Note: the PDK is modified. The flow below ran on IHP SG13G2 with a modified .lib file, in which the cells' delays, pin capacitances and power were randomly rescaled. The results are therefore not those of the original IHP SG13G2. The other PDK files (.lef, .gds, wire RC) are unchanged.

### src/rtl/seg7_mmio.sv
// Memory-mapped four-digit seven-segment display controller.
// Bus responder with DATA/CTRL/STATUS registers and a digit scanner.
module seg7_mmio #(
  parameter logic [31:0] BASE_ADDR  = 32'h0000_F000,
  parameter int          SCAN_DIV   = 50000,
  parameter int          ADDR_WIDTH = 32,
  parameter int          WIDTH      = 32
) (
  input  logic                  clk,
  input  logic                  rst,
  input  logic                  memread_i,
  input  logic                  memwrite_i,
  input  logic [ADDR_WIDTH-1:0] memaddr_i,
  input  logic [WIDTH-1:0]      memwdata_i,
  output logic [WIDTH-1:0]      memrdata_o,
  output logic                  hit_o,
  output logic [6:0]            seg7_seg_o,
  output logic [3:0]            seg7_an_o
);

  localparam int PW = (SCAN_DIV > 2) ? $clog2(SCAN_DIV) : 1;
  localparam logic [PW-1:0] PMAX = PW'(SCAN_DIV - 1);

  logic [15:0]      r_data;
  logic             r_en;
  logic [3:0]       r_blank;
  logic [PW-1:0]    r_pcnt;
  logic [1:0]       r_idx;
  logic [15:0]      r_frame;
  logic [WIDTH-1:0] r_rdata;
  logic             r_hit;
  logic [6:0]       r_seg;
  logic [3:0]       r_an;

  logic             w_sel;
  logic [1:0]       w_off;
  logic             w_rd;
  logic             w_wr;
  logic             w_wrap;
  logic [3:0]       w_nib;
  logic [WIDTH-1:0] w_rdval;
  logic             w_unused;

  assign w_sel  = memaddr_i[ADDR_WIDTH-1:4] == BASE_ADDR[ADDR_WIDTH-1:4];
  assign w_off  = memaddr_i[3:2];
  assign w_rd   = memread_i && w_sel;
  assign w_wr   = memwrite_i && w_sel;
  assign w_wrap = r_pcnt == PMAX;
  assign w_nib  = r_data[{r_idx, 2'b00} +: 4];
  assign w_unused = ^{memwdata_i[WIDTH-1:16], memaddr_i[1:0]};

  function automatic logic [6:0] hex7(input logic [3:0] n);
    logic [6:0] s;
    unique case (n)
      4'h0: s = 7'b1000000;
      4'h1: s = 7'b1111001;
      4'h2: s = 7'b0100100;
      4'h3: s = 7'b0110000;
      4'h4: s = 7'b0011001;
      4'h5: s = 7'b0010010;
      4'h6: s = 7'b0000010;
      4'h7: s = 7'b1111000;
      4'h8: s = 7'b0000000;
      4'h9: s = 7'b0010000;
      4'hA: s = 7'b0001000;
      4'hB: s = 7'b0000011;
      4'hC: s = 7'b1000110;
      4'hD: s = 7'b0100001;
      4'hE: s = 7'b0000110;
      4'hF: s = 7'b0001110;
    endcase
    return s;
  endfunction

  // Read mux sees pre-write register values.
  always_comb begin
    w_rdval = '0;
    unique case (w_off)
      2'd0: w_rdval[15:0] = r_data;
      2'd1: begin
        w_rdval[0]   = r_en;
        w_rdval[7:4] = r_blank;
      end
      2'd2: begin
        w_rdval[31:16] = r_frame;
        w_rdval[1:0]   = r_idx;
      end
      2'd3: w_rdval = '0;
    endcase
  end

  always_ff @(posedge clk) begin
    if (rst) begin
      r_data  <= '0;
      r_en    <= 1'b1;
      r_blank <= '0;
    end else if (w_wr) begin
      unique case (w_off)
        2'd0: r_data <= memwdata_i[15:0];
        2'd1: begin
          r_en    <= memwdata_i[0];
          r_blank <= memwdata_i[7:4];
        end
        default: ;
      endcase
    end
  end

  always_ff @(posedge clk) begin
    if (rst) begin
      r_rdata <= '0;
      r_hit   <= 1'b0;
    end else begin
      r_hit   <= w_rd;
      r_rdata <= w_rd ? w_rdval : '0;
    end
  end

  always_ff @(posedge clk) begin
    if (rst) begin
      r_pcnt  <= '0;
      r_idx   <= '0;
      r_frame <= '0;
    end else if (w_wrap) begin
      r_pcnt <= '0;
      r_idx  <= r_idx + 2'd1;
      if (r_idx == 2'd3)
        r_frame <= r_frame + 16'd1;
    end else begin
      r_pcnt <= r_pcnt + 1'b1;
    end
  end

  always_ff @(posedge clk) begin
    if (rst) begin
      r_an  <= 4'hF;
      r_seg <= 7'h7F;
    end else if (r_en && !r_blank[r_idx]) begin
      r_an  <= ~(4'b0001 << r_idx);
      r_seg <= hex7(w_nib);
    end else begin
      r_an  <= 4'hF;
      r_seg <= 7'h7F;
    end
  end

  assign memrdata_o = r_rdata;
  assign hit_o      = r_hit;
  assign seg7_seg_o = r_seg;
  assign seg7_an_o  = r_an;

endmodule
### config.mk
export PLATFORM = ihp-sg13g2
export DESIGN_NAME = seg7_mmio
export DESIGN_NICKNAME = d
export VERILOG_FILES = /design/src/rtl/seg7_mmio.sv
export SDC_FILE = /design/constraint.sdc
export NUM_CORES = 1
export LEC_CHECK = 0
export BUFFER_PORTS_ARGS = -buffer_cell sg13g2_buf_4
export CAP_MARGIN = 20
export CORE_UTILIZATION = 41
export CTS_BUF_LIST = sg13g2_buf_8
export DETAILED_ROUTE_END_ITERATION = 10
export LIB_FILES = /design/modified/sg13g2_stdcell_typ_1p20V_25C.lib
export PLACE_DENSITY = 0.69
export SYNTH_ARGS = -nofsm -noshare
export SYNTH_HDL_FRONTEND = slang
export SYNTH_SLANG_ARGS = --single-unit
### constraint.sdc
create_clock -name clk -period 2 [get_ports clk]
set_input_delay 0.2 -clock clk [delete_from_list [all_inputs] [get_ports clk]]
set_output_delay 0.2 -clock clk [all_outputs]
set_load 0.05 [all_outputs]
### ihp-sg13g2_excerpts/config.mk
# From ihp-sg13g2/config.mk (excerpt)
# A value set with ?= is a default, which the design's own settings replace.
export DONT_USE_CELLS += \
sg13g2_lgcp_1 \
sg13g2_sighold \
sg13g2_slgcp_1 \
sg13g2_dfrbp_2
export IO_PLACER_V ?= Metal2
export IO_PLACER_H ?= Metal3
export MIN_ROUTING_LAYER    ?= Metal2
export MAX_ROUTING_LAYER    ?= Metal5
### ihp-sg13g2_excerpts/tech.lef
# From ihp-sg13g2/lef/sg13g2_tech.lef (excerpt)
LAYER Metal1
  TYPE ROUTING ;
  DIRECTION HORIZONTAL ;
  PITCH 0.42 ;
  WIDTH 0.16 ;
END Metal1
LAYER Metal2
  TYPE ROUTING ;
  DIRECTION VERTICAL ;
  PITCH 0.48 ;
  WIDTH 0.20 ;
END Metal2
LAYER Metal3
  TYPE ROUTING ;
  DIRECTION HORIZONTAL ;
  PITCH 0.42 ;
  WIDTH 0.20 ;
END Metal3
LAYER Metal4
  TYPE ROUTING ;
  DIRECTION VERTICAL ;
  PITCH 0.48 ;
  WIDTH 0.20 ;
END Metal4
LAYER Metal5
  TYPE ROUTING ;
  DIRECTION HORIZONTAL ;
  PITCH 0.42 ;
  WIDTH 0.20 ;
END Metal5
# From ihp-sg13g2/lef/sg13g2_stdcell.lef (excerpt)
SITE CoreSite
  CLASS CORE ;
  SIZE 0.48 BY 3.78 ;
END CoreSite
### ihp-sg13g2_excerpts/setRC.tcl
# From ihp-sg13g2/setRC.tcl (excerpt)
# Resistance in kohm and capacitance in pF, per um of wire. Final timing uses extracted values instead.
set_layer_rc -layer Metal2 -resistance 2.53519E-03 -capacitance 1.69121E-04
set_layer_rc -layer Metal3 -resistance 1.54329E-03 -capacitance 1.82832E-04
set_layer_rc -layer Metal4 -resistance 6.31424E-04 -capacitance 1.66454E-04
set_layer_rc -layer Metal5 -resistance 6.84051E-04 -capacitance 8.57431E-05
set_wire_rc -signal -resistance 2.07259E-03 -capacitance 1.73072E-04
set_wire_rc -clock -resistance 2.48603E-03 -capacitance 1.44812E-04
### ihp-sg13g2_excerpts/modified/cells.lib
/* modified .lib: these are not the original PDK's values */
/* An excerpt, not the whole library; the values are the modified ones that the flow read. It holds,
   for a selection of cell families, the type with the most total area after synthesis of the first
   run. Some cells of the worst setup path after layout of the first run are included. Delay tables
   are given for some arcs of that path, cut to the rows and columns near its slews and loads.
   Further tables are examples, with their first few index points only. Other cells, attributes and
   tables are omitted. */
/* /design/modified/sg13g2_stdcell_typ_1p20V_25C.lib (modified) */
library (sg13g2_stdcell_typ_1p20V_25C) {
  delay_model : table_lookup;
  capacitive_load_unit (1,pf);
  leakage_power_unit : "1pW";
  time_unit : "1ns";
  voltage_unit : "1V";
  nom_voltage : 1.2;
  power_lut_template (POWER_7x7ds1) {
    variable_1 : input_transition_time;
    variable_2 : total_output_net_capacitance;
  }
  lu_table_template (TIMING_DELAY_7x7ds1) {
    variable_1 : input_net_transition;
    variable_2 : total_output_net_capacitance;
  }
  power_lut_template (passive_POWER_7x1ds1) {
    variable_1 : input_transition_time;
  }
  cell (sg13g2_a21oi_2) {
    area : 14.5152;
    cell_leakage_power : 386.919;
    pin (Y) {
      direction : "output";
      function : "!((A1*A2)+B1)";
      timing () {
        related_pin : "A1";
        timing_sense : negative_unate;
        timing_type : combinational;
        cell_rise (TIMING_DELAY_7x7ds1) {
          index_1 ("0.0186, 0.0966");
          index_2 ("0.001, 0.0468, 0.078");
          values ( \
            "0.0772675, 0.323121, 0.486894", \
            "0.121809, 0.381716, 0.546321" \
          );
        }
      }
    }
    pin (A1) {
      direction : "input";
      capacitance : 0.00528987;
      rise_capacitance : 0.00523988;
      fall_capacitance : 0.00533984;
    }
    pin (A2) {
      direction : "input";
      capacitance : 0.00553305;
      rise_capacitance : 0.00561594;
      fall_capacitance : 0.00545017;
    }
    pin (B1) {
      direction : "input";
      capacitance : 0.0051325;
      rise_capacitance : 0.0052613;
      fall_capacitance : 0.00500369;
    }
  }
  cell (sg13g2_and2_1) {
    area : 9.072;
    cell_leakage_power : 231.185;
    pin (X) {
      direction : "output";
      function : "(A*B)";
      timing () {
        related_pin : "A";
        timing_sense : positive_unate;
        timing_type : combinational;
        cell_rise (TIMING_DELAY_7x7ds1) {
          index_1 ("0.0186, 0.0966, 0.174");
          index_2 ("0.001, 0.0234, 0.039");
          values ( \
            "0.0775681, 0.158046, 0.209178", \
            "0.11523, 0.196847, 0.24789", \
            "0.139945, 0.222528, 0.273836" \
          );
        }
      }
      internal_power () {
        related_pin : "B";
        rise_power (POWER_7x7ds1) {
          index_1 ("0.0186, 0.0966, 0.174");
          index_2 ("0.001, 0.0234, 0.039");
          values ( \
            "0.00810521, 0.00852266, 0.0085251", \
            "0.00784949, 0.00822319, 0.00832311", \
            "0.00780291, 0.00811442, 0.00815047" \
          );
        }
      }
    }
    pin (A) {
      direction : "input";
      capacitance : 0.00226288;
      rise_capacitance : 0.00226449;
      fall_capacitance : 0.00226126;
    }
    pin (B) {
      direction : "input";
      capacitance : 0.00225715;
      rise_capacitance : 0.00230465;
      fall_capacitance : 0.00220964;
    }
  }
  cell (sg13g2_buf_1) {
    area : 7.2576;
    cell_leakage_power : 212.912;
    pin (X) {
      direction : "output";
      function : "A";
    }
    pin (A) {
      direction : "input";
      capacitance : 0.00215022;
      rise_capacitance : 0.00217809;
      fall_capacitance : 0.00212235;
    }
  }
  cell (sg13g2_buf_8) {
    area : 23.5872;
    pin (X) {
      direction : "output";
      function : "A";
      timing () {
        related_pin : "A";
        timing_sense : positive_unate;
        timing_type : combinational;
        cell_rise (TIMING_DELAY_7x7ds1) {
          index_1 ("0.0186, 0.0966, 0.174, 0.3294");
          index_2 ("0.001, 0.1872");
          values ( \
            "0.110623, 0.254848", \
            "0.185483, 0.332036", \
            "0.234186, 0.384627", \
            "0.304611, 0.463888" \
          );
        }
      }
    }
    pin (A) {
      direction : "input";
      capacitance : 0.00813749;
      rise_capacitance : 0.00827341;
      fall_capacitance : 0.00800158;
    }
  }
  cell (sg13g2_dfrbpq_1) {
    area : 48.9888;
    cell_leakage_power : 551.357;
    pin (Q) {
      direction : "output";
      function : "IQ";
    }
    pin (CLK) {
      direction : "input";
      capacitance : 0.00207726;
      rise_capacitance : 0.00222701;
      fall_capacitance : 0.00190255;
      internal_power () {
        rise_power (passive_POWER_7x1ds1) {
          index_1 ("0.0186, 0.0966");
          values ( \
            "0.00994212, 0.00959445" \
          );
        }
      }
    }
    pin (D) {
      direction : "input";
      capacitance : 0.00106471;
      rise_capacitance : 0.00105715;
      fall_capacitance : 0.00107229;
    }
    pin (RESET_B) {
      direction : "input";
      capacitance : 0.00381499;
      rise_capacitance : 0.00382244;
      fall_capacitance : 0.00380879;
    }
    ff (IQ,IQN) {
      clear : "RESET_B'";
      clocked_on : "CLK";
      next_state : "D";
    }
  }
  cell (sg13g2_dfrbpq_2) {
    area : 50.8032;
    pin (Q) {
      direction : "output";
      function : "IQ";
      timing () {
        related_pin : "CLK";
        timing_sense : non_unate;
        timing_type : rising_edge;
        cell_rise (TIMING_DELAY_7x7ds1) {
          index_1 ("0.0186, 0.0966");
          index_2 ("0.001, 0.0468");
          values ( \
            "0.257918, 0.368437", \
            "0.315743, 0.426249" \
          );
        }
      }
    }
    pin (CLK) {
      direction : "input";
      capacitance : 0.00208429;
      rise_capacitance : 0.0022343;
      fall_capacitance : 0.00190928;
    }
    pin (D) {
      direction : "input";
      capacitance : 0.00106746;
      rise_capacitance : 0.00106;
      fall_capacitance : 0.00107493;
    }
    pin (RESET_B) {
      direction : "input";
      capacitance : 0.00384804;
      rise_capacitance : 0.00385581;
      fall_capacitance : 0.00384157;
    }
    ff (IQ,IQN) {
      clear : "RESET_B'";
      clocked_on : "CLK";
      next_state : "D";
    }
  }
  cell (sg13g2_inv_1) {
    area : 5.4432;
    cell_leakage_power : 87.5744;
    pin (Y) {
      direction : "output";
      function : "!(A)";
      timing () {
        related_pin : "A";
        timing_sense : negative_unate;
        timing_type : combinational;
        cell_rise (TIMING_DELAY_7x7ds1) {
          index_1 ("0.0186, 0.0966");
          index_2 ("0.001, 0.0234");
          values ( \
            "0.0339318, 0.14008", \
            "0.0657251, 0.210175" \
          );
        }
      }
    }
    pin (A) {
      direction : "input";
      capacitance : 0.0028101;
      rise_capacitance : 0.00286082;
      fall_capacitance : 0.0027594;
    }
  }
  cell (sg13g2_mux4_1) {
    area : 38.1024;
    cell_leakage_power : 781.158;
    pin (X) {
      direction : "output";
      function : "(A0*(!S0*!S1))+(A1*(S0*!S1))+(A2*(!S0*S1))+(A3*(S0*S1))";
      timing () {
        related_pin : "A0";
        timing_sense : positive_unate;
        timing_type : combinational;
        cell_rise (TIMING_DELAY_7x7ds1) {
          index_1 ("0.0186, 0.0966");
          index_2 ("0.001, 0.0234, 0.039");
          values ( \
            "0.169116, 0.267125, 0.322435", \
            "0.209649, 0.307823, 0.363154" \
          );
        }
      }
    }
    pin (A0) {
      direction : "input";
      capacitance : 0.00228157;
      rise_capacitance : 0.00231722;
      fall_capacitance : 0.00224591;
    }
    pin (A1) {
      direction : "input";
      capacitance : 0.00226299;
      rise_capacitance : 0.00229645;
      fall_capacitance : 0.00222953;
    }
    pin (A2) {
      direction : "input";
      capacitance : 0.00228046;
      rise_capacitance : 0.0023147;
      fall_capacitance : 0.00224623;
    }
    pin (A3) {
      direction : "input";
      capacitance : 0.0023311;
      rise_capacitance : 0.00236438;
      fall_capacitance : 0.00229782;
    }
    pin (S0) {
      direction : "input";
      capacitance : 0.006764;
      rise_capacitance : 0.00806114;
      fall_capacitance : 0.00546686;
    }
    pin (S1) {
      direction : "input";
      capacitance : 0.0041148;
      rise_capacitance : 0.00416011;
      fall_capacitance : 0.0040695;
    }
  }
  cell (sg13g2_nand2_1) {
    area : 7.2576;
    cell_leakage_power : 106.432;
    pin (Y) {
      direction : "output";
      function : "!(A*B)";
    }
    pin (A) {
      direction : "input";
      capacitance : 0.00253962;
      rise_capacitance : 0.00257632;
      fall_capacitance : 0.00250291;
    }
    pin (B) {
      direction : "input";
      capacitance : 0.00262075;
      rise_capacitance : 0.00272451;
      fall_capacitance : 0.00251698;
    }
  }
  cell (sg13g2_nand4_1) {
    area : 10.8864;
    pin (Y) {
      direction : "output";
      function : "!(A*B*C*D)";
      timing () {
        related_pin : "B";
        timing_sense : negative_unate;
        timing_type : combinational;
        cell_fall (TIMING_DELAY_7x7ds1) {
          index_1 ("0.0186, 0.0966, 0.174, 0.3294");
          index_2 ("0.001, 0.0234");
          values ( \
            "0.0833311, 0.291562", \
            "0.113612, 0.329033", \
            "0.135177, 0.364566", \
            "0.166337, 0.429189" \
          );
        }
      }
    }
    pin (A) {
      direction : "input";
      capacitance : 0.00252651;
      rise_capacitance : 0.00255417;
      fall_capacitance : 0.00249883;
    }
    pin (B) {
      direction : "input";
      capacitance : 0.0026491;
      rise_capacitance : 0.00273414;
      fall_capacitance : 0.00256405;
    }
    pin (C) {
      direction : "input";
      capacitance : 0.00266558;
      rise_capacitance : 0.00276181;
      fall_capacitance : 0.00256935;
    }
    pin (D) {
      direction : "input";
      capacitance : 0.00263942;
      rise_capacitance : 0.00274672;
      fall_capacitance : 0.00253213;
    }
  }
  cell (sg13g2_nor2_1) {
    area : 7.2576;
    cell_leakage_power : 87.0697;
    pin (Y) {
      direction : "output";
      function : "!(A+B)";
      internal_power () {
        related_pin : "B";
        rise_power (POWER_7x7ds1) {
          index_1 ("0.0186, 0.0966");
          index_2 ("0.001, 0.0234, 0.039");
          values ( \
            "0.00341378, 0.00405229, 0.00405612", \
            "0.00328629, 0.00366519, 0.00371947" \
          );
        }
      }
    }
    pin (A) {
      direction : "input";
      capacitance : 0.00209807;
      rise_capacitance : 0.0020784;
      fall_capacitance : 0.00211773;
    }
    pin (B) {
      direction : "input";
      capacitance : 0.00201415;
      rise_capacitance : 0.00206501;
      fall_capacitance : 0.00196328;
    }
  }
  cell (sg13g2_nor2b_2) {
    area : 12.7008;
    pin (Y) {
      direction : "output";
      function : "!(A+!B_N)";
      timing () {
        related_pin : "B_N";
        timing_sense : positive_unate;
        timing_type : combinational;
        cell_rise (TIMING_DELAY_7x7ds1) {
          index_1 ("0.0186, 0.0966, 0.174");
          index_2 ("0.001, 0.0468");
          values ( \
            "0.153972, 0.419405", \
            "0.228505, 0.494169", \
            "0.277987, 0.545205" \
          );
        }
      }
    }
    pin (A) {
      direction : "input";
      capacitance : 0.00391344;
      rise_capacitance : 0.00402131;
      fall_capacitance : 0.00380558;
    }
    pin (B_N) {
      direction : "input";
      capacitance : 0.00184952;
      rise_capacitance : 0.00188026;
      fall_capacitance : 0.00181878;
    }
  }
  cell (sg13g2_nor3_2) {
    area : 16.3296;
    pin (Y) {
      direction : "output";
      function : "!(A+B+C)";
      timing () {
        related_pin : "A";
        timing_sense : negative_unate;
        timing_type : combinational;
        cell_rise (TIMING_DELAY_7x7ds1) {
          index_1 ("0.174, 0.3294");
          index_2 ("0.001, 0.0468");
          values ( \
            "0.215159, 0.634272", \
            "0.251925, 0.711094" \
          );
        }
      }
    }
    pin (A) {
      direction : "input";
      capacitance : 0.00397419;
      rise_capacitance : 0.0039288;
      fall_capacitance : 0.00401957;
    }
    pin (B) {
      direction : "input";
      capacitance : 0.00396874;
      rise_capacitance : 0.0039676;
      fall_capacitance : 0.00396987;
    }
    pin (C) {
      direction : "input";
      capacitance : 0.00384458;
      rise_capacitance : 0.00396277;
      fall_capacitance : 0.00372637;
    }
  }
  cell (sg13g2_o21ai_1) {
    area : 9.072;
    cell_leakage_power : 246.948;
    pin (Y) {
      direction : "output";
      function : "!((A1+A2)*B1)";
      timing () {
        related_pin : "A1";
        timing_sense : negative_unate;
        timing_type : combinational;
        cell_rise (TIMING_DELAY_7x7ds1) {
          index_1 ("0.0186, 0.0966");
          index_2 ("0.001, 0.0234");
          values ( \
            "0.104941, 0.351094", \
            "0.149697, 0.40197" \
          );
        }
      }
    }
    pin (A1) {
      direction : "input";
      capacitance : 0.00225894;
      rise_capacitance : 0.002321;
      fall_capacitance : 0.00219688;
    }
    pin (A2) {
      direction : "input";
      capacitance : 0.0022382;
      rise_capacitance : 0.00236345;
      fall_capacitance : 0.00211295;
    }
    pin (B1) {
      direction : "input";
      capacitance : 0.00215045;
      rise_capacitance : 0.00221075;
      fall_capacitance : 0.00209016;
    }
  }
  cell (sg13g2_or2_2) {
    area : 10.8864;
    pin (X) {
      direction : "output";
      function : "(A+B)";
      timing () {
        related_pin : "A";
        timing_sense : positive_unate;
        timing_type : combinational;
        cell_rise (TIMING_DELAY_7x7ds1) {
          index_1 ("0.174, 0.3294");
          index_2 ("0.001, 0.0468, 0.078");
          values ( \
            "0.253894, 0.392503, 0.473534", \
            "0.330942, 0.477168, 0.557868" \
          );
        }
      }
    }
    pin (A) {
      direction : "input";
      capacitance : 0.00167014;
      rise_capacitance : 0.00166217;
      fall_capacitance : 0.00167812;
    }
    pin (B) {
      direction : "input";
      capacitance : 0.00155287;
      rise_capacitance : 0.0015885;
      fall_capacitance : 0.00151723;
    }
  }
  cell (sg13g2_or4_1) {
    area : 14.5152;
    cell_leakage_power : 131.556;
    pin (X) {
      direction : "output";
      function : "(A+B+C+D)";
    }
    pin (A) {
      direction : "input";
      capacitance : 0.00175974;
      rise_capacitance : 0.00176869;
      fall_capacitance : 0.00175078;
    }
    pin (B) {
      direction : "input";
      capacitance : 0.00169806;
      rise_capacitance : 0.00172193;
      fall_capacitance : 0.0016742;
    }
    pin (C) {
      direction : "input";
      capacitance : 0.00167579;
      rise_capacitance : 0.00171045;
      fall_capacitance : 0.00164113;
    }
    pin (D) {
      direction : "input";
      capacitance : 0.00161996;
      rise_capacitance : 0.00169087;
      fall_capacitance : 0.00154905;
    }
  }
  cell (sg13g2_tiehi) {
    area : 7.2576;
    cell_leakage_power : 58.0661;
    pin (L_HI) {
      direction : "output";
      function : "1";
    }
  }
  cell (sg13g2_xnor2_1) {
    area : 14.5152;
    cell_leakage_power : 360.319;
    pin (Y) {
      direction : "output";
      function : "!(A^B)";
      timing () {
        related_pin : "A";
        timing_sense : non_unate;
        timing_type : combinational;
        cell_rise (TIMING_DELAY_7x7ds1) {
          index_1 ("0.0186, 0.0966");
          index_2 ("0.001, 0.0234");
          values ( \
            "0.0652753, 0.223698", \
            "0.0983254, 0.2623" \
          );
        }
      }
    }
    pin (A) {
      direction : "input";
      capacitance : 0.0053407;
      rise_capacitance : 0.00537223;
      fall_capacitance : 0.00530917;
    }
    pin (B) {
      direction : "input";
      capacitance : 0.00483389;
      rise_capacitance : 0.00485413;
      fall_capacitance : 0.00481366;
    }
  }
}
The following results are with the modified .lib, not the original.
======== The excerpt's cells in the synthesized netlist of the first run ========
instances and area
  library cell      number  total area (µm²)
  dfrbpq_1          99      4849.9
  nor2_1            47      341.1
  and2_1            37      335.7
  nand2_1           46      333.8
  xnor2_1           17      246.8
  mux4_1            5       190.5
  nand4_1           15      163.3
  a21oi_2           10      145.2
  o21ai_1           9       81.6
  buf_1             11      79.8
  or4_1             5       72.6
  buf_8             3       70.8
  inv_1             6       32.7
  nor3_2            1       16.3
  tiehi             1       7.3
  other types (18)  123     1427.9
  total             435     8395.2

======== Worst setup path after layout of the first run, arc by arc ========
Loads are pin plus wire capacitance. Wire resistance can move a delay away from a plain table lookup.
launch
  path type ............................... reg-to-reg
  launch clock arrival .................... 0.4964 ns
arcs
  library cell  timing arc  transitions  input wire delay (ns)  slew at the input (ns)  load capacitance (pF)  arc delay (ns)  arrival at the output (ns)
  dfrbpq_2      CLK->Q      rise->rise   0.0000                 0.0663                  0.0138                 0.3241          0.8205
  nor2b_2       B_N->Y      rise->rise   0.0001                 0.0638                  0.0106                 0.2525          1.0731
  nand4_1       B->Y        rise->fall   0.0000                 0.1364                  0.0178                 0.2916          1.3647
  nor3_2        A->Y        fall->rise   0.0001                 0.2711                  0.0102                 0.3270          1.6918
  or2_2         A->X        rise->rise   0.0001                 0.2228                  0.0298                 0.3667          2.0586
  buf_8         A->X        rise->rise   0.0003                 0.1409                  0.0272                 0.2342          2.2931
  nor2_2        B->Y        rise->fall   0.0004                 0.0634                  0.0046                 0.0726          2.3661
at the end point
  arrival ................................. 2.3661 ns
  data required time ...................... 2.3101 ns
  slack ................................... -0.0560 ns

The following results are with the modified .lib, not the original.
==> metrics.yaml, run 1 <==
status: "finished with violations"
violations: "fanout limit, setup timing"
fin_crit_ns: 2.06
detail-route-antenna-nets: 0
peakVddDrop_mv: 3.93
syn2layout_area_growth_pct: 40.8
clkSinkCount: 99
path_buf_inv: 1
ys_ff_latch: 99
post-route-util_pct: 59.3
crit_family: "simple AND/OR/NAND/NOR gates"
setup_viol: 15
grt_overflow: 0
fp-row-count: 37
fmax_ghz: 0.486
die_w_um: 178
path_clk_slew_ns: 0.07
routed_wl_mm: 15.6
drive_above_1_share_pct: 27.3
synth_area_per_cell_sq_um: 19.3
cp.required_ns: 2.31
grt_pass1_vias: 3868
wl_metal2_mm: 8.77
dp_hpwl_mm: 12.0
tap_cells: 0
cap_violations: 0
synth_comb_area_leader: "simple AND/OR/NAND/NOR gates"
grt_max_degree: 17
multi_input_area_sq_um: 3470
synth_xor_area_share_pct: 4.67
clock_latency_ns: 0.50
n_antenna_cell: 0
finClkSkew_ns: 0.00647
slew_viol_final: 0
initialDrtViolationCount: 162
crit_chain: "nor2b_2, nand4_1, nor3_2, or2_2, buf_8, nor2_2"
critPathKind: "register to register"
postSynth.topFlopCell: "dfrbpq_1"
port-buffer-count: 93
grt.total_usage_pct: 6.98
coreArea_sq_um: 19900
drt-pass1-iter-count: 4
gr-max-usage-layer: "Metal2"
hp-class: "primary input to register"
vias: 3624
regArea_sq_um: 4860
hold_ws_ns: 0.0260
rsz0062_at_grt: "yes"
cp-end-kind: "register"
yosys.area_share.simple_pct: 26.4
hold_violations: 0
antenna_found_initial: 0
via_per_inst: 5.04
drc_errors: 0
cts_buffers: 17
synth_area_sq_um: 8400
wl_metal4_um: 143
use_metal2_pct: 18.0
h-tree-depth: 4
ctsLongestPathBuffers: 2
drv_fanout: 1
cts_tree: "done"
die_y_um: 178
use_metal3_pct: 10.7
grt_pass1_wl_mm: 25.0
dr_wl_metal3_mm: 6.72
tightest_slew_ns: 0.444
ys_seq_area_share_pct: 57.8
power_density_nw_per_um2: 325
leakagePower_nw: 666
synth_cell_types: 33
synth_compound_area_share_pct: 4.60
cts-root-buf: "buf_8"
max_slew_margin_pct: 82.3
cp_slowest_stage_delay_ns: 0.37
worst_setup_path_start_kind: "register"
grtUsagemetal4_pct: 0
yosysWarnings: 1
wl_per_cell_um: 21.7
n_fill_cell: 1042
cp_max_fo: 5
syn_inst: 435
timing.final.crit_share_pct: 103
ios: 112
slowest_stage: "or2_2"
crit_arrival_ns: 2.37
gp_congestion: 0.591
synthMuxAreaShare_pct: 3.78
dieArea_sq_um: 31700
setup_slack_ns: -0.0560
start_util_pct: 42.1
fin_nets: 776
==> what timing repair did <==
item / CTS / global route
gates resized for setup: 3 / 43
pin swaps: 1 / 26
hold buffers: 15 / 0
hold endpoints to repair: 16 / 0
setup endpoints to repair: 4 / 28
setup buffers: 3 / 13
==> cells in the final DEF, fill, tap and decap left out, types with 5 or more instances in the layout <==
cell type,instances
dfrbpq_1,96
nand2_2,10
nand4_1,15
nand2b_1,8
mux4_1,5
buf_4,93
nor4_2,15
buf_1,46
xor2_1,10
o21ai_1,9
mux2_1,7
nor2b_1,12
or4_1,5
buf_8,27
dlygate4sd3_1,15
nand2_1,46
nor2_2,19
a21oi_1,15
and2_1,37
inv_1,19
nand3_1,19
buf_2,11
tiehi,99
a21oi_2,10
xnor2_1,17
nor2_1,28
==> cell usage after synthesis, types with 9 or more instances <==
cell type  count  area share (%)
a21oi_1       15             1.6
a21oi_2       10             1.7
and2_1        37             4.0
buf_1         11            0.95
dfrbpq_1      99              58
nand2_1       46             4.0
nand2_2       10             1.3
nand3_1       19             2.1
nand4_1       15             1.9
nor2_1        47             4.1
nor2b_1       14             1.5
o21ai_1        9            0.97
xnor2_1       17             2.9
xor2_1        10             1.7
==> layer usage <==
layer	up-vias	share of wire (%)
Metal3	42	43
Metal5	-	0
Metal4	0	0.91
Metal1	2031	-
Metal2	1551	56
==> report_power, final <==
group,internal (W),total (W),switching [W]
clock network,0.000849,0.00128,0.000432
logic,0.000115,0.000184,0.0000688
registers,0.00238,0.00238,0.00000439
total,0.00334,0.00385,0.000505
==> worst min-delay path: cells and delay by family <==
kind            cells  cell delay (ns)
buf+inv             1             0.12
compound gates      1             0.11
simple gates        1             0.04
==> path summary, 6_finish.rpt <==
| path | startpoint | to | cells past startpoint | slack, ns |
|---|---|---|---|---|
| worst max-delay path | r_pcnt[6] | r_pcnt[12] | 6 | -0.06 |
| worst min-delay path | memwdata_i[4] | r_data[4] | 3 | 0.03 |
| worst max register to register | r_pcnt[6] | r_pcnt[12] | 6 | -0.06 |
| worst min register to register | r_data[11] | memrdata_o[11] | 1 | 0.44 |
==> layout make-up <==
type	count	area share (%)
flip-flops and latches	99	41.1
clock buffers	17	3.39
inverters	6	0.276
tie cells	99	6.08
repair buffers	175	19.2
clock inverters	13	0.599
multi-input cells	310	29.4
==> flip-flops by register name, summed over array words and instances (netlist names) <==
register    cells
r_frame        16
r_data         16
hit_o           1
r_en            1
seg7_an_o       4
memrdata_o     32
r_idx           2
seg7_seg_o      7
r_blank         4
r_pcnt         16
==> logic make-up (layout without fill, tap and decap cells) <==
kind of cell	count (synthesis)	in the layout
AND/OR/NAND/NOR	235	235
flip-flops	99	99
AO/OA/AOI/OAI	36	36
XOR/XNOR	27	27
buffers and inverters	25	211
multiplexers	12	12
other	1	99
==> through the flow <==
stage	area, sq um	setup TNS (ns)	total power [W]	std cells	worst slack, ns
after floorplan	9110	0	0.00249	533	0.00341
after global placement	10700	-10.36	0.00258	658	-0.301
after detailed placement	10700	-13.21	0.00258	658	-0.339
after CTS	11500	-0.000297	0.00387	706	-0.000297
after global routing	11800	-1.60	0.00396	719	-0.0928
final	11800	-0.587	0.00385	719	-0.0560
Note: power is estimated with default switching activity, not from simulation.
==> run 2, diff against run 1 <==
--- a/config.mk
+++ b/config.mk
@@ -12,6 +12,7 @@
 export DETAILED_ROUTE_END_ITERATION = 10
 export LIB_FILES = /design/modified/sg13g2_stdcell_typ_1p20V_25C.lib
 export PLACE_DENSITY = 0.69
+export SETUP_SLACK_MARGIN = 0.3
 export SYNTH_ARGS = -nofsm -noshare
 export SYNTH_HDL_FRONTEND = slang
 export SYNTH_SLANG_ARGS = --single-unit
The following results are with the modified .lib, not the original.
==> run 2 against run 1 <==
- the run ends with fanout limit unresolved
- sequential share of layout area fell by 1.5 points
- hold slack improved by 0.14 ns
- via count rose by 2.8%
==> metrics.yaml, run 2 (same netlist as run 1, synthesis figures left out) <==
dpl_worst_slack_ns: -0.314  # +0.0243 ns
largest_reg_flops: 32  # unchanged
clock_latency_ns: 0.51  # about the same
cp_max_fo: 3  # -2
max_slew_margin_pct: 81.8  # -0.49 points
n_fill_cell: 991  # -4.9%
gp_congestion: 0.592  # +0.27%
syn2layout_area_growth_pct: 46.4
cts_tree: "done"
antenna_found_initial: 0  # unchanged
path_clk_slew_ns: 0.07  # about the same
fin_crit_ns: 1.94  # -0.118 ns
drt-pass1-iter-count: 4  # unchanged
post-route-util_pct: 61.7  # +2.4 points
min_from: "memaddr_i[2]"
initialDrtViolationCount: 102  # -37%
cp.required_ns: 2.31  # about the same
power_density_nw_per_um2: 314  # -3.4%
cp-end-kind: "register"
drc_errors: 0  # unchanged
r2r_start: "r_pcnt[6]"
hold_end: "memrdata_o[5]"
coreArea_sq_um: 19900  # unchanged
holdPathStages: 4  # +1
die_w_um: 178  # unchanged
drive_above_1_share_pct: 33.8  # +6.5 points
grt_pass1_vias: 3957  # +2.3%
start_util_pct: 42.1  # unchanged
die_y_um: 178  # unchanged
cts_buffers: 17  # unchanged
cap_violations: 0  # unchanged
finClkSkew_ns: 0.00633  # -0.000141 ns
place_area_sq_um: 10700  # about the same
cp_slowest_stage_delay_ns: 0.40  # +0.03 ns
port-buffer-count: 93  # unchanged
dieArea_sq_um: 31700  # unchanged
rsz0062_at_grt: "yes"
final_common_cell: "tiehi"
wl_per_cell_um: 21.8  # +0.15%
grt.total_usage_pct: 6.93  # -0.047 points
routed_wl_mm: 16.0  # +2.2%
crit_arrival_ns: 2.25  # -0.12 ns
final_area_sq_um: 12300  # +4.0%
fp-row-count: 37  # unchanged
status: "finished with violations"
worst_setup_path_start_kind: "register"
timing.final.crit_share_pct: 96.9  # -5.9 points
final.setup.tns_ns: 0  # +0.587 ns
reg2reg_slack_ns: 0.06  # +0.12 ns
grt_max_degree: 17  # unchanged
cp_common_cell: "buf_1"
hp-class: "primary input to register"
critPathKind: "register to register"
fmax_ghz: 0.516  # +6.1%
via_per_inst: 5.08  # +0.71%
fin_nets: 789  # +1.7%
clkSinkCount: 99  # unchanged
hold_violations: 0  # unchanged
ctsLongestPathBuffers: 2  # unchanged
vias: 3726  # +2.8%
violations: "fanout limit"
grt_overflow: 0  # unchanged
tap_cells: 0  # unchanged
drv_fanout: 1  # unchanged
peakVddDrop_mv: 13.5  # +240%
slowest_stage: "nor4_2"
grt_pass1_wl_mm: 25.0  # +0.14%
r2r_end: "r_pcnt[11]"
setup_slack_ns: 0.0624  # +0.118 ns
dp_hpwl_mm: 11.9  # -0.32%
crit_chain: "buf_1, nand4_1, nor4_2, buf_1, xnor2_1, nor2_2"
tightest_slew_ns: 0.456  # +0.0122 ns
final_cell_mix: "tiehi, dfrbpq_1, buf_4"
slew_viol_final: 0  # unchanged
n_antenna_cell: 0  # unchanged
r2r_cells: 6  # unchanged
ios: 112  # unchanged
h-tree-depth: 4  # unchanged
detail-route-antenna-nets: 0  # unchanged
setup_viol: 0  # -15
leakagePower_nw: 659  # -1.1%
cts-root-buf: "buf_8"
-- run 2: cell types whose count changed in the layout (fill, tap and decap cells not counted), sizes merged --
cell	delta
buf	+12
inv	+2
dlygate4sd3	+1
-- run 2: layout make-up --
| class | instances | area [sq um] | area share (%) |
|---|---|---|---|
| tie cells | 99 | 719 | 5.84 |
| inverters | 6 | 32.7 | 0.266 |
| flip-flops and latches | 99 | 4860 | 39.6 |
| multi-input cells | 310 | 3640 | 29.6 |
| clock inverters | 15 | 81.6 | 0.664 |
| repair buffers | 188 | 2550 | 20.8 |
| clock buffers | 17 | 401 | 3.26 |
-- run 2: per-stage QoR --
| step | hold slack, ns | cells | power (W) |
|---|---|---|---|
| finish | 0.164 | 734 | 0.00387 |
| global route | 0.160 | 734 | 0.00398 |
| CTS | 0.0242 | 724 | 0.00389 |
| detailed placement | 0.409 | 658 | 0.00258 |
| global placement | 0.411 | 658 | 0.00258 |
| floorplan | 0.369 | 533 | 0.00249 |
-- run 2: worst max-delay path, delay by kind of cell (launching register included) --
family | cells | cell delay [ns]
XOR/XNOR | 1 | 0.11
AND/OR/NAND/NOR | 3 | 0.81
buffers and inverters | 2 | 0.50
flip-flops | 1 | 0.31
-- run 2: power breakdown --
| group | internal (W) | switching, W |
|---|---|---|
| logic | 0.000123 | 0.0000710 |
| registers | 0.00238 | 0.00000484 |
| clock network | 0.000853 | 0.000435 |
-- run 2: worst max path at each step --
stage / start / to / slack [ns] / cells after the start
final: r_pcnt[6] / r_pcnt[11] / 0.06 / 6
after global placement: memaddr_i[12] / r_data[9] / -0.25 / 7
after detailed placement: memaddr_i[24] / r_data[10] / -0.31 / 8
after global routing: r_pcnt[6] / r_pcnt[11] / -0.07 / 6
after CTS: r_pcnt[6] / r_pcnt[0] / 0.11 / 6
after floorplan: memaddr_i[12] / r_data[10] / 0.01 / 6
-- run 2: repair_timing --
action,CTS,global route
hold buffers,15,1
pin swaps,36,47
setup endpoints to repair,67,90
endpoints found under the hold margin,16,1
setup buffers,19,9
gates resized for setup,57,48
-- run 2: routing by layer --
| layer | up-vias | wire (um) | track usage (%) |
|---|---|---|---|
| Metal5 | - | 0 | 0 |
| Metal4 | 0 | 201 | 0 |
| Metal3 | 43 | 6900 | 10.9 |
| Metal2 | 1627 | 8880 | 17.5 |
| Metal1 | 2056 | - | - |
==> run 3, diff against run 2 <==
--- a/config.mk
+++ b/config.mk
@@ -7,6 +7,7 @@
 export LEC_CHECK = 0
 export BUFFER_PORTS_ARGS = -buffer_cell sg13g2_buf_4
 export CAP_MARGIN = 20
+export CORE_MARGIN = 24
 export CORE_UTILIZATION = 41
 export CTS_BUF_LIST = sg13g2_buf_8
 export DETAILED_ROUTE_END_ITERATION = 10
The following results are with the modified .lib, not the original.
==> run 3 against run 2 <==
- the run still ends with fanout limit unresolved
- non-clock buffer count rose by 14
- sequential cell count did not move
- final cell count rose by 1.6%
- clock-buffer cell count did not move
- final area rose by 1.3%
- routed wire length rose by 3.7%
==> metrics.yaml, run 3 (same netlist as run 1, synthesis figures left out) <==
status: "finished with violations"
violations: "fanout limit"
peakVddDrop_mv: 6.86  # -49%
min_from: "memaddr_i[2]"
path_clk_slew_ns: 0.07  # about the same
routed_wl_mm: 16.6  # +3.7%
ios: 112  # unchanged
syn2layout_area_growth_pct: 48.4
fp-row-count: 37  # unchanged
antenna_found_initial: 0  # unchanged
drv_fanout: 1  # unchanged
timing.final.crit_share_pct: 95.0  # -1.8 points
placed_cells: 666  # +1.2%
final.setup.tns_ns: 0  # unchanged
drc_errors: 0  # unchanged
drt-pass1-iter-count: 4  # unchanged
h-tree-depth: 4  # unchanged
dr_wl_metal3_mm: 7.50  # +8.7%
start_util_pct: 42.0  # -0.14 points
dp_hpwl_mm: 12.5  # +5.1%
cts_tree: "done"
wl_metal2_mm: 8.72  # -1.9%
final_cell_mix: "tiehi, dfrbpq_1, buf_4"
clkSinkCount: 99  # unchanged
drive_above_1_share_pct: 34.3  # +0.53 points
cts-root-buf: "buf_8"
n_antenna_cell: 0  # unchanged
cts_buffers: 17  # unchanged
holdPathStages: 4  # unchanged
detail-route-antenna-nets: 0  # unchanged
wl_metal4_um: 363  # +81%
cp_max_fo: 6  # +3
cp-end-kind: "register"
clock_latency_ns: 0.50  # about the same
grt_overflow: 0  # unchanged
die_y_um: 191  # +7.3%
tightest_slew_ns: 0.479  # +0.0233 ns
reg2reg_slack_ns: 0.1  # +0.04 ns
hold_violations: 0  # unchanged
wl_per_cell_um: 22.2  # +2.1%
r2r_start: "r_idx[0]"
gp_congestion: 0.617  # +4.1%
r2r_end: "seg7_seg_o[5]"
cap_violations: 0  # unchanged
r2r_cells: 6  # unchanged
grt_max_degree: 17  # unchanged
tap_cells: 0  # unchanged
rsz0062_at_grt: "yes"
grt.total_usage_pct: 6.19  # -0.74 points
vias: 3752  # +0.70%
coreArea_sq_um: 20000  # +0.34%
hp-class: "primary input to register"
slew_viol_final: 0  # unchanged
grt_pass1_vias: 3997  # +1.0%
worst_setup_path_start_kind: "register"
leakagePower_nw: 655  # -0.49%
initialDrtViolationCount: 132  # +29%
hold_end: "memrdata_o[5]"
final_common_cell: "tiehi"
final-instance-count-excl-fill: 746  # +1.6%
port-buffer-count: 93  # unchanged
setup_viol: 0  # unchanged
max_slew_margin_pct: 80.9  # -0.93 points
dieArea_sq_um: 36500  # +15%
fin_nets: 803  # +1.8%
largest_reg_flops: 32  # unchanged
cp.required_ns: 2.30  # about the same
critPathKind: "register to register"
grt_pass1_wl_mm: 25.7  # +2.9%
power_density_nw_per_um2: 311  # -1.0%
crit_arrival_ns: 2.20  # -0.05 ns
fmax_ghz: 0.526  # +1.9%
finClkSkew_ns: 0.00605  # -0.000283 ns
ctsLongestPathBuffers: 2  # unchanged
via_per_inst: 5.03  # -0.92%
fin_crit_ns: 1.90  # -0.0369 ns
die_w_um: 191  # +7.3%
[run 3: per-layer routing]
layer | vias up | track usage [%] | share of wire (%)
Metal3 | 70 | 10.4 | 45
Metal4 | 0 | 0 | 2.2
Metal2 | 1599 | 14.9 | 53
Metal1 | 2083 | - | -
Metal5 | - | 0 | 0
[run 3: timing repair]
action / in CTS / in global routing
setup buffers: 26 / 8
endpoints found under the setup margin: 75 / 88
pin swaps: 43 / 56
endpoints found under the hold margin: 18 / 1
resized for setup: 64 / 51
cloned: 0 / 0
hold buffers: 15 / 1
[run 3: metrics by stage]
stage          area [sq um]  hold WS [ns]  total power (W)  utilization (%)  setup slack [ns]
4_1_cts               12100        0.0247          0.00389             60.3            0.0743
6_report              12500         0.142          0.00388             62.3            0.0993
5_1_grt               12500         0.125          0.00399             62.3           -0.0441
3_5_place_dp          10800         0.422          0.00259             53.9            -0.372
2_1_floorplan          9220         0.369          0.00249                -            0.0127
3_3_place_gp          10800         0.406          0.00258             53.9            -0.276
[run 3: power breakdown]
part	switching, W	internal, W
sequential	0.00000335	0.00238
clock	0.000436	0.000849
combinational	0.0000753	0.000133
[run 3: critical path, cell delays in order, from the launching register on]
cell and delay (ns):
dfrbpq_2 0.33, buf_8 0.20, mux4_1 0.36, nor2b_2 0.38, nor2b_1 0.15, o21ai_1 0.17, nand3_1 0.11
[run 3: final cells by class]
cell class	count	area [sq um]
clock inverters	13	70.8
flip-flops and latches	99	4860
tie cells	99	719
clock buffers	17	401
multi-input cells	310	3660
fillers	1000	7550
repair buffers	202	2710
inverters	6	34.5
[run 3: worst max-delay path by stage]
stage | startpoint | slack, ns | end
2_1_floorplan | memaddr_i[12] | 0.01 | r_data[10]
3_3_place_gp | memaddr_i[12] | -0.28 | r_data[10]
3_5_place_dp | memaddr_i[10] | -0.37 | memrdata_o[29]
4_1_cts | r_pcnt[6] | 0.07 | r_frame[8]
5_1_grt | r_pcnt[6] | -0.04 | r_pcnt[10]
6_report | r_idx[0] | 0.1 | seg7_seg_o[5]
